[src/rtl/mipi_patgen_pkg.sv]
// mipi_patgen_pkg: shared types and constants for the MIPI CSI-2 TX test-pattern generator.
// Holds the FSM state encoding, pattern_sel codes, colour-bar palette and pixel-packing widths.
package mipi_patgen_pkg;

    localparam int PIX_W       = 24;
    localparam int PIX_PER_CLK = 2;
    localparam int COORD_W     = 16;

    typedef enum logic [2:0] {
        ST_IDLE,
        ST_VS,
        ST_VBP,
        ST_HS,
        ST_HBP,
        ST_ACT,
        ST_HFP,
        ST_VFP
    } state_t;

    typedef enum logic [1:0] {
        PAT_BARS,
        PAT_RAMP,
        PAT_CHECKER,
        PAT_SOLID
    } pattern_t;

    // Element 0 is the leftmost bar (white), element 7 the rightmost (black).
    localparam logic [7:0][PIX_W-1:0] BAR_RGB = {
        24'h000000, 24'h0000FF, 24'hFF0000, 24'hFF00FF,
        24'h00FF00, 24'h00FFFF, 24'hFFFF00, 24'hFFFFFF
    };

endpackage

[src/rtl/mipi_patgen_pixel.sv]
// mipi_patgen_pixel: combinational colour of one pixel from its coordinates and the pattern code.
// Ports: x, y - pixel column / line; pattern - pattern_sel code; rgb - {R, G, B} result.
module mipi_patgen_pixel
    import mipi_patgen_pkg::*;
#(
    parameter int             H_ACTIVE  = 1280,
    parameter logic [23:0]    SOLID_RGB = 24'h808080
) (
    input  logic [COORD_W-1:0] x,
    input  logic [COORD_W-1:0] y,
    input  logic [1:0]         pattern,
    output logic [PIX_W-1:0]   rgb
);

    localparam int BAR_W = H_ACTIVE / 8;

    logic [2:0] bar;
    logic       unused_y;

    // x never reaches H_ACTIVE, so the quotient always fits in three bits.
    assign bar      = 3'(x / COORD_W'(BAR_W));
    assign unused_y = ^{y[COORD_W-1:6], y[4:0]};

    always_comb begin
        rgb = pattern == PAT_BARS    ? BAR_RGB[bar] :
              pattern == PAT_RAMP    ? {3{x[7:0]}} :
              pattern == PAT_CHECKER ? ((x[5] ^ y[5]) ? 24'h000000 : 24'hFFFFFF) :
                                       SOLID_RGB;
    end

endmodule

[src/rtl/mipi_tx_pattern_gen.sv]
// mipi_tx_pattern_gen: generic-frame-mode video pattern source for the CSI-2 TX parallel port,
// 2 pixels per clock, RGB888.
// Ports: tx_pixel_clk / tx_pixel_rstn (sync, active-low) - clock and reset;
//        enable - run frames; pattern_sel - 0 bars, 1 ramp, 2 checker, 3 solid;
//        tx_valid / tx_hsync / tx_vsync / tx_data - registered video beat;
//        frame_cnt - completed frames; busy - FSM not idle.
// Optional: define MIPI_PATGEN_FRAME_TAG_EN to stamp {8'hA5, frame_cnt} into pixel 0 of each frame.
module mipi_tx_pattern_gen
    import mipi_patgen_pkg::*;
#(
    parameter int          H_ACTIVE  = 1280,
    parameter int          V_ACTIVE  = 720,
    parameter int          HS_WIDTH  = 4,
    parameter int          HBP       = 8,
    parameter int          HFP       = 8,
    parameter int          VS_WIDTH  = 4,
    parameter int          VBP       = 64,
    parameter int          VFP       = 64,
    parameter logic [23:0] SOLID_RGB = 24'h808080
) (
    input  logic        tx_pixel_clk,
    input  logic        tx_pixel_rstn,
    input  logic        enable,
    input  logic [1:0]  pattern_sel,
    output logic        tx_valid,
    output logic        tx_hsync,
    output logic        tx_vsync,
    output logic [63:0] tx_data,
    output logic [15:0] frame_cnt,
    output logic        busy
);

    state_t             state, nstate;
    logic [15:0]        cnt, ncnt, line, nline, len, nframe;
    logic [COORD_W-1:0] x0, x1;
    logic [1:0]         pat, npat;
    logic               done;
    logic [PIX_W-1:0]   rgb0, rgb1;
    logic [63:0]        ndata;

    // Cycles spent in each timed state; cnt counts from 0 to len-1.
    always_comb begin
        len = state == ST_VS  ? 16'(VS_WIDTH) :
              state == ST_VBP ? 16'(VBP) :
              state == ST_HS  ? 16'(HS_WIDTH) :
              state == ST_HBP ? 16'(HBP) :
              state == ST_ACT ? 16'(H_ACTIVE / 2) :
              state == ST_HFP ? 16'(HFP) :
                                16'(VFP);
    end

    assign done = cnt == len - 16'd1;

    always_comb begin
        nstate = state;
        ncnt   = cnt + 16'd1;
        nline  = line;
        npat   = pat;
        nframe = frame_cnt;
        if (state == ST_IDLE) begin
            ncnt = '0;
            if (enable) begin
                nstate = ST_VS;
                npat   = pattern_sel;
                nline  = '0;
            end
        end else if (done) begin
            ncnt = '0;
            case (state)
                ST_VS:  nstate = ST_VBP;
                ST_VBP: nstate = ST_HS;
                ST_HS:  nstate = ST_HBP;
                ST_HBP: nstate = ST_ACT;
                ST_ACT: nstate = ST_HFP;
                ST_HFP: begin
                    if (line < 16'(V_ACTIVE - 1)) begin
                        nline  = line + 16'd1;
                        nstate = ST_HS;
                    end else begin
                        nstate = ST_VFP;
                    end
                end
                ST_VFP: begin
                    nframe = frame_cnt + 16'd1;
                    nline  = '0;
                    nstate = enable ? ST_VS : ST_IDLE;
                    npat   = enable ? pattern_sel : pat;
                end
                default: nstate = ST_IDLE;
            endcase
        end
    end

    // Pixel coordinates of the beat about to be registered.
    assign x0 = {ncnt[COORD_W-2:0], 1'b0};
    assign x1 = {ncnt[COORD_W-2:0], 1'b1};

    mipi_patgen_pixel #(.H_ACTIVE(H_ACTIVE), .SOLID_RGB(SOLID_RGB)) u_pix0 (
        .x(x0), .y(nline), .pattern(pat), .rgb(rgb0)
    );

    mipi_patgen_pixel #(.H_ACTIVE(H_ACTIVE), .SOLID_RGB(SOLID_RGB)) u_pix1 (
        .x(x1), .y(nline), .pattern(pat), .rgb(rgb1)
    );

    always_comb begin
        ndata = nstate == ST_ACT ? {{(64 - PIX_W * PIX_PER_CLK){1'b0}}, rgb1, rgb0} : '0;
`ifdef MIPI_PATGEN_FRAME_TAG_EN
        if (nstate == ST_ACT && ncnt == '0 && nline == '0) ndata[23:0] = {8'hA5, frame_cnt};
`else
        ndata = ndata;
`endif
    end

    // Outputs are registered from the next state so sync, valid and data share one edge.
    always_ff @(posedge tx_pixel_clk) begin
        if (!tx_pixel_rstn) begin
            state     <= ST_IDLE;
            cnt       <= '0;
            line      <= '0;
            pat       <= '0;
            frame_cnt <= '0;
            tx_valid  <= 1'b0;
            tx_hsync  <= 1'b0;
            tx_vsync  <= 1'b0;
            tx_data   <= '0;
            busy      <= 1'b0;
        end else begin
            state     <= nstate;
            cnt       <= ncnt;
            line      <= nline;
            pat       <= npat;
            frame_cnt <= nframe;
            tx_valid  <= nstate == ST_ACT;
            tx_hsync  <= nstate == ST_HS;
            tx_vsync  <= nstate == ST_VS;
            tx_data   <= ndata;
            busy      <= nstate != ST_IDLE;
        end
    end

endmodule

[config.mk]
export PLATFORM = asap7
export DESIGN_NAME = mipi_tx_pattern_gen
export DESIGN_NICKNAME = d
export VERILOG_FILES = /design/src/rtl/mipi_patgen_pkg.sv /design/src/rtl/mipi_patgen_pixel.sv /design/src/rtl/mipi_tx_pattern_gen.sv
export SDC_FILE = /design/constraint.sdc
export NUM_CORES = 1
export LEC_CHECK = 0
export ABC_AREA = 1
export BUFFER_PORTS_ARGS = -buffer_cell BUFx2_ASAP7_75t_R
export CORE_MARGIN = 1
export CORE_UTILIZATION = 35
export CORNER = TC
export DETAILED_ROUTE_END_ITERATION = 16
export MAX_ROUTING_LAYER = M5
export PLACE_DENSITY = 0.63
export SLEW_MARGIN = 20
export SYNTH_ARGS = -nofsm -noshare
export SYNTH_HDL_FRONTEND = slang
export SYNTH_SLANG_ARGS = --single-unit
[constraint.sdc]
# times in ps, capacitances in fF
create_clock -name tx_pixel_clk -period 761 [get_ports tx_pixel_clk]
set_clock_uncertainty 10 [all_clocks]
set_input_delay 38.05 -clock tx_pixel_clk [delete_from_list [all_inputs] [get_ports tx_pixel_clk]]
set_output_delay 38.05 -clock tx_pixel_clk [all_outputs]
set_load 0.5 [all_outputs]
==> results.cfg, run 1 <==
[outcome]
status = finished clean

[sta]
max_freq_mhz = 1320
tightest_slew_ps = 148
slew-limit-headroom = 0.538
slew_viol_final = 0
finalCritPeriodShare = 0.994
setup_slack_ps = 4.94
setup_viol = 0
hold_viol = 0
rsz0062_at_grt = true
layout_min_cycle_time_ps = 756

[cts]
insertion_delay_ps = 66
cts_tree = built
htree_levels = 3
hold_buffers = 0
numCtsBuffers = 9
cts_buffer_depth = 2
cts.sink_count = 78
cts_root_buffer = BUFx4
cts.clk_slew.worst_paths_ps = 24

[drt]
drt-m2-wl_um = 560
drc = 0
drt-wirelength-per-cell_um = 1.50
vias = 5030
wl_mm = 1.28
final_antenna_net_count = 0
firstDrtPassIters = 4
dr.first_iter.drc_count = 80
routed-wl-m4_um = 88
via_per_inst = 5.89
wl_m3_um = 590

[worst_hold_path]
min_path_type = in2reg

[synth]
yosysWarnings = 1
synth_cell_type_count = 35
synthCells = 635
ys_seq_area_frac = 0.314
ys_ff_latch = 78
syn-mean-instance-area_um2 = 0.114
syn-cell-area_um2 = 72.4

[critical_path]
path_max_fanout = 6
critPathBufInv = 2
crit_type = reg2reg
critical-path-max-stage-delay_ps = 71
crit_family = simple AND/OR/NAND/NOR gates
arrival_ps = 796
end_kind = flip-flop
start_kind = flip-flop
crit_path_top_delay_cell = DFFHQNx1
required_ps = 801

[power_and_ir_drop]
p_int_mw = 0.157
clockPowerShare = 0.338
comb_power_share = 0.094
pwr-share-seq = 0.568
power.leakage_nw = 89.7
p_sw_frac = 0.267
powerDensity_nw_per_um2 = 2530
vdd_drop_max_v = 0.000792
switchingPower_mw = 0.0574

[cells_and_area]
antenna_cells = 0
nNetsFinal = 750
drive_gt1_frac = 0.353
utilization = 0.423
layout-area-overhead-vs-synth_pct = 17.3

[placed_design]
place_ws_ps = -10.1
post-dp-hpwl_mm = 1.03
io_buffers = 72
gp_congestion = 0.616

[floorplan]
die_h_um = 16.4
core-area_um2 = 201
die_w_um = 16.4
ios = 89
die_area_um2 = 268
row_count = 52
initial_core_util = 0.360

[global_route]
grt_usage = 0.0779
overflow = 0
grt_max_degree = 30
grt_pass1_wl_mm = 2.12
grt_pass1_vias = 4768

[flow_run]
maxCapViolCount = 0
==> cell families (layout without fill, tap and decap cells) <==
logic type / Yosys count / after routing / share of synthesized area
simple gates: 213 / 213 / 0.292
buf+inv: 180 / 279 / 0.137
compound gates: 156 / 157 / 0.241
flops: 78 / 78 / 0.314
xor+xnor: 7 / 7 / 0.0155
other cells: 1 / 16 / 0.000604
==> placed cells by master, fill, tap and decap left out <==
master and instances:
NAND2x2 14, XOR2x2 6, NOR2x2 12, INVx1 118
OA21x2 26, OR4x1 2, AND3x1 36, OR5x1 4
AO32x1 2, OR3x1 13, NAND3x1 7, TIELOx1 16
AO221x1 1, INVx2 7, NOR3x1 1, INVx5 1
INVx3 6, BUFx2 72, BUFx3 60, XNOR2x2 1
NOR2x1 51, AOI21x1 49, AO31x2 1, NAND3x2 2
BUFx4 9, BUFx4f 2, AND5x1 3, DFFHQNx1 78
AND2x2 31, AOI211x1 6, NAND2x1 33, OAI21x1 32
AO21x1 30, OA211x2 10, BUFx6f 4, AND3x2 1
AND4x1 3
==> synth_stat cells <==
cell type,instances,area (µm²)
INVx1,119,5.21
DFFHQNx1,78,22.7
NOR2x1,52,4.55
AOI21x1,49,5.72
BUFx2,47,3.43
NAND2x1,37,3.24
AND3x1,36,3.15
AND2x2,31,2.71
OAI21x1,31,3.62
AO21x1,30,2.62
OA21x2,26,2.65
OR3x1,13,1.14
NOR2x2,11,1.60
NAND2x2,10,1.46
OA211x2,10,1.17
INVx2,7,0.408
NAND3x1,7,1.12
AOI211x1,6,1.05
XOR2x2,6,0.962
BUFx6f,4,0.583
OR5x1,4,0.467
AND4x1,3,0.306
AND5x1,3,0.350
AO32x1,2,0.233
NAND3x2,2,0.583
OR4x1,2,0.204
AND3x2,1,0.102
AO221x1,1,0.146
AO31x2,1,0.233
BUFx3,1,0.0875
BUFx4f,1,0.117
INVx3,1,0.0729
NOR3x1,1,0.160
TIELOx1,1,0.0437
XNOR2x2,1,0.160
==> area by class of cell <==
cell class                      instances  area (µm²)
Fill cell                            1062         116
Multi-Input combinational cell        377        40.1
Sequential cell                        78        22.7
Timing Repair Buffer                  136        11.1
Inverter                              127        5.72
Tap cell                              104        3.03
Clock buffer                           11        1.15
Tie cell                               16       0.700
Clock inverter                          5       0.394
==> worst paths after layout <==
path | startpoint | end | slack (ps) | cells past startpoint
worst max-delay path | cnt[11]$_SDFF_PN0_ | tx_data[2]$_SDFF_PN0_ | 5 | 27
worst min-delay path | enable | tx_hsync$_SDFF_PN0_ | 14 | 3
worst max register to register | cnt[11]$_SDFF_PN0_ | tx_data[2]$_SDFF_PN0_ | 5 | 27
worst min register to register | frame_cnt[1]$_SDFFE_PN0P_ | frame_cnt[1]$_SDFFE_PN0P_ | 57 | 1
==> power groups by stage <==
stage	combinational [mW]	clock, mW	sequential, mW
6_report	0.0202	0.0725	0.122
5_1_grt	0.0215	0.0776	0.122
4_1_cts	0.0203	0.0738	0.122
3_5_place_dp	0.0199	0	0.127
3_3_place_gp	0.0199	0	0.127
2_1_floorplan	0.0181	0	0.127
==> metal layers <==
metal	global-route usage	part of all wire	vias to the layer above
M1	-	-	2201
M2	0.141	0.44	2631
M3	0.112	0.46	153
M4	0.0196	0.069	45
M5	0.0205	0.032	0
M6	-	0	0
M7	-	0	-
==> metrics by stage <==
step / total power [mW] / hold WS [ps] / instance area, µm² / std cells / setup TNS (ps)
3_3_place_gp: 0.147 / 56.4 / 81.0 / 815 / -6.78
5_1_grt: 0.221 / 9.97 / 84.9 / 854 / -436
4_1_cts: 0.216 / 10.1 / 83.8 / 844 / 0
2_1_floorplan: 0.145 / 37.3 / 73.1 / 650 / 0
6_report: 0.215 / 13.7 / 84.9 / 854 / 0
3_5_place_dp: 0.147 / 56.4 / 81.0 / 815 / -86.0
==> repair_timing <==
| item | 4_1_cts | 5_1_grt |
|---|---|---|
| pin swaps | 14 | 32 |
| cloned | 1 | 0 |
| setup buffers | 12 | 10 |
| endpoints found under the setup margin | 11 | 18 |
| gates resized for setup | 2 | 5 |
==> worst register-to-register path, stage delays in order, from the launching register on <==
cell      delay, ps
DFFHQNx1         71
NOR2x1           23
NAND2x1          24
NOR2x1           27
NAND2x2          24
NAND2x1          17
NOR2x2           20
INVx3            16
OR4x1            42
AND2x2           28
AOI21x1          29
NOR2x2           22
OAI21x1          19
AOI21x1          28
XOR2x2           50
NAND2x2          21
NAND3x2          22
NAND2x2          19
NAND2x2          22
AOI21x1          15
XOR2x2           43
INVx2            12
OR3x1            32
NAND2x1          19
NAND2x2          14
AOI21x1          21
OAI21x1          32
AOI21x1          20
==> state kept, by name, indices dropped and copies added, names as in the netlist, 2 cells and up <==
| name | flops |
|---|---|
| cnt | 16 |
| frame_cnt | 16 |
| line | 10 |
| pat | 2 |
| state | 3 |
| tx_data | 27 |
Note: power is estimated with default switching activity, not from simulation.
==> inputs of run 2 (changes only) <==
--- a/config.mk
+++ b/config.mk
@@ -5,7 +5,6 @@
 export SDC_FILE = /design/constraint.sdc
 export NUM_CORES = 1
 export LEC_CHECK = 0
-export ABC_AREA = 1
 export BUFFER_PORTS_ARGS = -buffer_cell BUFx2_ASAP7_75t_R
 export CORE_MARGIN = 1
 export CORE_UTILIZATION = 35
==> run 2 against run 1 <==
Global-route usage shrank 0.18 points. Maximum frequency grew 12%. Sequential power is essentially flat. Combinational power shrank 30%. Non-clock buffer count shrank 60.
==> results.cfg, run 2 <==
[cts]
htree_levels = 3
insertion_delay_ps = 66
cts_tree = built
cts.clk_slew.worst_paths_ps = 29
cts_resized = 0
cts_buffer_depth = 2
cts.sink_count = 78
cts_root_buffer = BUFx4
numCtsBuffers = 9

[synth]
synth_most_common_cell = DFFHQNx1
synth-async-reset-ratio = 0
synthTopCellsByCount = DFFHQNx1, INVx1, BUFx2
ys_top_cells_by_area = DFFHQNx1, AND3x1, BUFx2
ys_ff_latch = 78
netlist.top_cell.by_area = DFFHQNx1
yosysWarnings = 1
synth_ff_type = DFFHQNx1
ys_seq_area_frac = 0.324
synthCells = 586
syn-mean-instance-area_um2 = 0.120
synth_top_area_frac = 0.324
syn-cell-area_um2 = 70.1
synth_cell_type_count = 41

[drt]
final_antenna_net_count = 0
wl_mm = 1.28
via_per_inst = 6.77
vias = 4964
drc = 0
dr.first_iter.drc_count = 136
drt-wirelength-per-cell_um = 1.74
firstDrtPassIters = 4

[floorplan]
row_count = 52
core-area_um2 = 198
die_area_um2 = 261
initial_core_util = 0.354
die_h_um = 16.2
die_w_um = 16.2
ios = 89

[power_and_ir_drop]
powerDensity_nw_per_um2 = 3060
vdd_drop_max_v = 0.00129
power.leakage_nw = 76.9

[cells_and_area]
largest_reg_flops = 27
drive_gt1_frac = 0.348
multi_input_area_um2 = 39.6
reg_top3 = tx_data (27), cnt (16), frame_cnt (16)
nNetsFinal = 629
layout-area-overhead-vs-synth_pct = 10.0
postLayoutCellArea_um2 = 77.1
final_common_cell = DFFHQNx1
antenna_cells = 0
final_cell_mix = DFFHQNx1, BUFx2, INVx1, AND3x1, NAND2x1
seqCellArea_um2 = 22.7
regMostFlops = tx_data
nFillCells = 941

[global_route]
grt_pass1_wl_mm = 2.09
grt_pass1_vias = 4664
overflow = 0
grt_max_degree = 45
grt_usage = 0.0761

[critical_path]
start_kind = flip-flop
critical-path-max-stage-delay_ps = 77
reg2reg_depth = 14
reg2reg_to = tx_data[40]$_SDFF_PN0_
cp_common_cell = OA211x2
r2r_slack_ps = 87
crit_type = reg2reg
end_kind = flip-flop
arrival_ps = 716
r2r_start = cnt[3]$_SDFF_PN0_
path_max_fanout = 9
required_ps = 804
crit_path_top_delay_cell = OR5x1
crit_chain = OR5x1, OR5x1, XOR2x2, NAND2x1, OA211x2, OA21x2, AOI211x1, MAJx2, AOI221x1, OA211x2, OAI21x1, OA211x2, AND3x4, OA21x2

[placed_design]
dpl-instance-area_um2 = 74.5
io_buffers = 72
post-dp-hpwl_um = 984
gp_congestion = 0.632

[worst_hold_path]
min_to = busy$_SDFF_PN0_
min_path_type = in2reg
min_path_cells = 3
min_from = enable

[sta]
hold_viol = 0
tns_ps = 0
max_freq_mhz = 1480
tightest_slew_ps = 191
setup_viol = 0
finalCritPeriodShare = 0.885
rsz0062_at_grt = false
layout_min_cycle_time_ps = 674
slew_viol_final = 0
slew-limit-headroom = 0.404

[flow_run]
maxCapViolCount = 0

[outcome]
status = finished clean
## run 2: changes by cell type after synthesis, sizes merged, moves of 6 or more
cell   change
AND5       +6
AOI21     -44
INV       -58
AO221      +6
OAI21     -22
BUF       +11
OR3       +17
AND3      +20
OR2       +16
NOR2      -53
OA21      +10
XNOR2      +9
AND4      +13
## run 2: worst max-delay path, delay by kind of cell (launching register included)
family | cells | cell delay, ps
AOI/OAI and AO/OA | 8 | 291
xor gates and xnor gates | 1 | 45
adders and majority gates | 1 | 40
DFF | 1 | 75
and+or+nand+nor | 4 | 195
## run 2: cell type report
cell class / instances / share of cell area
clock buffers: 11 / 0.0232
tie cells: 16 / 0.00907
inverters: 69 / 0.0391
well taps: 104 / 0.0393
multi-input cells: 374 / 0.513
flip-flops and latches: 78 / 0.295
repair buffers: 76 / 0.0722
clock inverters: 5 / 0.00926
## run 2: how the worst max path moves through the flow
stage / from / to / slack, ps / cells after the start
3_3_place_gp: cnt[3]$_SDFF_PN0_ / tx_data[18]$_SDFF_PN0_ / 109 / 14
5_1_grt: cnt[3]$_SDFF_PN0_ / tx_data[19]$_SDFF_PN0_ / 74 / 14
2_1_floorplan: cnt[3]$_SDFF_PN0_ / tx_data[16]$_SDFF_PN0_ / 139 / 15
3_5_place_dp: cnt[3]$_SDFF_PN0_ / tx_data[16]$_SDFF_PN0_ / 95 / 14
4_1_cts: cnt[3]$_SDFF_PN0_ / tx_data[40]$_SDFF_PN0_ / 94 / 14
6_report: cnt[3]$_SDFF_PN0_ / tx_data[40]$_SDFF_PN0_ / 87 / 14
## run 2: metrics by stage
stage	setup WS (ps)	util	cells	hold WS (ps)	total power, mW
global placement	109	0.376	715	58.7	0.142
finish	87.5	0.390	733	4.47	0.236
floorplan	139	-	601	47.5	0.142
global route	73.6	0.390	733	1.61	0.242
CTS	93.6	0.390	733	2.84	0.237
detailed placement	94.6	0.376	715	59.4	0.142
## run 2: repair_timing
item,in CTS,in global routing
setup buffers,0,0
endpoints found under the hold margin,2,0
hold buffers,2,0
## run 2: cell families after synthesis
logic type                 Yosys count  share of synthesized area
and+or+nand+nor                    234                      0.315
buffers and inverters              133                      0.111
AOI/OAI and AO/OA                  120                      0.205
DFF                                 78                      0.324
xor gates and xnor gates            18                     0.0412
adders and majority gates            2                    0.00374
other                                1                   0.000624
## run 2: layer usage
layer / routed length (µm) / part of all wire / up-vias / global-route usage
M4: 107 / 0.084 / 43 / 0.0202
M2: 524 / 0.41 / 2626 / 0.132
M5: 34 / 0.027 / 0 / 0.0160
M3: 611 / 0.48 / 246 / 0.116
M7: 0 / 0 / - / -
M6: 0 / 0 / 0 / -
M1: - / - / 2049 / -
## run 2: power breakdown
group	internal, mW	total (mW)	switching, mW
registers	0.121	0.123	0.00141
logic	0.00528	0.0142	0.00891
clock network	0.0514	0.0996	0.0482
==> inputs of run 3 (changes only) <==
--- a/config.mk
+++ b/config.mk
@@ -11,7 +11,7 @@
 export CORNER = TC
 export DETAILED_ROUTE_END_ITERATION = 16
 export MAX_ROUTING_LAYER = M5
-export PLACE_DENSITY = 0.63
+export PLACE_DENSITY = 0.61
 export SLEW_MARGIN = 20
 export SYNTH_ARGS = -nofsm -noshare
 export SYNTH_HDL_FRONTEND = slang
==> constraint.sdc (replaced) <==
# times in ps, capacitances in fF
create_clock -name tx_pixel_clk -period 820 [get_ports tx_pixel_clk]
set_clock_uncertainty 10 [all_clocks]
set_input_delay 41 -clock tx_pixel_clk [delete_from_list [all_inputs] [get_ports tx_pixel_clk]]
set_output_delay 41 -clock tx_pixel_clk [all_outputs]
set_load 0.5 [all_outputs]
==> run 3 against run 2 <==
Non-clock buffer count decreased by 1. Critical path depth unchanged. Largest power group unchanged. Core utilization about the same. Die area did not move. Clock power down 13%. Sequential power shrank 7%. Global-route usage fell by 0.14 points. Critical path type unchanged. Maximum frequency is 0.87% higher. Hold slack improved by 2.7 ps.
==> results.cfg, run 3 (same netlist as run 2, synthesis figures left out) <==
[cells_and_area]
regMostFlops = tx_data
reg_top3 = tx_data (27), cnt (16), frame_cnt (16)
drive_gt1_frac = 0.347
antenna_cells = 0
postLayoutCellArea_um2 = 77.1
largest_reg_flops = 27
final_cell_mix = DFFHQNx1, BUFx2, INVx1, AND3x1, NAND2x1
final_common_cell = DFFHQNx1
nNetsFinal = 628
layout-area-overhead-vs-synth_pct = 9.90

[sta]
setup_viol = 0
hold_viol = 0
rsz0062_at_grt = false
layout_min_cycle_time_ps = 668
slew_viol_final = 0
max_freq_mhz = 1500
finalCritPeriodShare = 0.814
slew-limit-headroom = 0.417
tns_ps = 0
tightest_slew_ps = 187

[drt]
vias = 4918
dr.first_iter.drc_count = 129
firstDrtPassIters = 3
via_per_inst = 6.72
wl_mm = 1.27
drc = 0
drt-wirelength-per-cell_um = 1.73
final_antenna_net_count = 0

[worst_hold_path]
min_path_cells = 3
min_to = busy$_SDFF_PN0_
min_path_type = in2reg
min_from = enable

[global_route]
grt_pass1_wl_mm = 2.03
grt_pass1_vias = 4506
grt_usage = 0.0747
overflow = 0
grt_max_degree = 45

[cts]
cts_buffer_depth = 2
numCtsBuffers = 9
cts_root_buffer = BUFx4
cts_tree = built
cts.sink_count = 78
cts_resized = 0
htree_levels = 3
insertion_delay_ps = 66
cts.clk_slew.worst_paths_ps = 28
cts_setup_buffers = 0

[critical_path]
r2r_start = cnt[3]$_SDFF_PN0_
cp_common_cell = OA211x2
crit_path_top_delay_cell = OR5x1
critical-path-max-stage-delay_ps = 76
required_ps = 863
crit_family = compound AO/OA/AOI/OAI gates
r2r_slack_ps = 152
end_kind = flip-flop
critPathBufInv = 0
reg2reg_to = tx_data[21]$_SDFF_PN0_
path_max_fanout = 9
startpoint = cnt[3]$_SDFF_PN0_
crit_type = reg2reg
start_kind = flip-flop
reg2reg_depth = 14
arrival_ps = 711
crit_chain = OR5x1, OR5x1, XOR2x2, NAND2x1, OA211x2, OA21x2, AOI211x1, MAJx2, AOI221x1, OA211x2, OAI21x1, OA211x2, AND3x4, OA21x2

[outcome]
status = finished clean

[placed_design]
post-dp-hpwl_um = 980
dpl-instance-area_um2 = 74.4
io_buffers = 72
gp_congestion = 0.624

[floorplan]
core-area_um2 = 198
die_w_um = 16.2
die_h_um = 16.2
initial_core_util = 0.354
die_area_um2 = 261
ios = 89
row_count = 52

[power_and_ir_drop]
powerDensity_nw_per_um2 = 2760
vdd_drop_max_v = 0.000874
power.leakage_nw = 76.4

[flow_run]
maxCapViolCount = 0
[run 3: cell count changes in the layout (fill, tap and decap cells not counted)]
cell | previous run | this run
BUFx10 | 0 | 1
BUFx24 | 2 | 1
BUFx3 | 2 | 1
CKINVDCx6p67 | 0 | 1
INVx3 | 2 | 1
INVx6 | 0 | 1
INVx8 | 1 | 0
[run 3: power by group]
part / internal, mW / switching (mW)
clock: 0.0411 / 0.0452
combinational: 0.00477 / 0.00815
sequential: 0.112 / 0.00127
total: 0.158 / 0.0546
[run 3: worst max path at each step]
stage,endpoint,slack (ps),cells after the start
after CTS,tx_data[21]$_SDFF_PN0_,151,14
after detailed placement,tx_data[18]$_SDFF_PN0_,152,14
after global placement,tx_data[18]$_SDFF_PN0_,166,14
final,tx_data[21]$_SDFF_PN0_,152,14
after global routing,tx_data[18]$_SDFF_PN0_,132,14
after floorplan,tx_data[16]$_SDFF_PN0_,198,15
[run 3: repair_timing]
item | in CTS | in global routing
endpoints found under the hold margin | 2 | 0
setup endpoints to repair | 0 | 0
hold buffers | 2 | 0
[run 3: cell type report]
cell class	count	area (µm²)
Inverter	69	3.02
Tie cell	16	0.700
Sequential cell	78	22.7
Tap cell	104	3.03
Multi-Input combinational cell	374	39.6
Clock buffer	11	1.56
Clock inverter	5	0.962
Fill cell	965	121
Timing Repair Buffer	75	5.48
[run 3: metal layers]
layer | track usage | vias up | part of all wire | wire length (µm)
M1 | - | 2047 | - | -
M6 | - | 0 | 0 | 0
M3 | 0.113 | 216 | 0.47 | 600
M5 | 0.0144 | 0 | 0.024 | 31
M7 | - | - | 0 | 0
M4 | 0.0224 | 40 | 0.080 | 101
M2 | 0.130 | 2615 | 0.42 | 535
[run 3: tightest hold or removal path, cell delays in order]
cell and delay, ps:
BUFx2 21, AO21x1 20, AND2x2 18
[run 3: through the flow]
stage          hold WS [ps]  setup WS, ps  total power [mW]   util  cells
3_3_place_gp           58.8           166             0.131  0.376    714
2_1_floorplan          50.4           198             0.132      -    601
6_report               7.20           152             0.213  0.389    732
5_1_grt                3.39           132             0.219  0.389    732
3_5_place_dp           59.6           152             0.131  0.376    714
4_1_cts                5.44           151             0.214  0.389    732
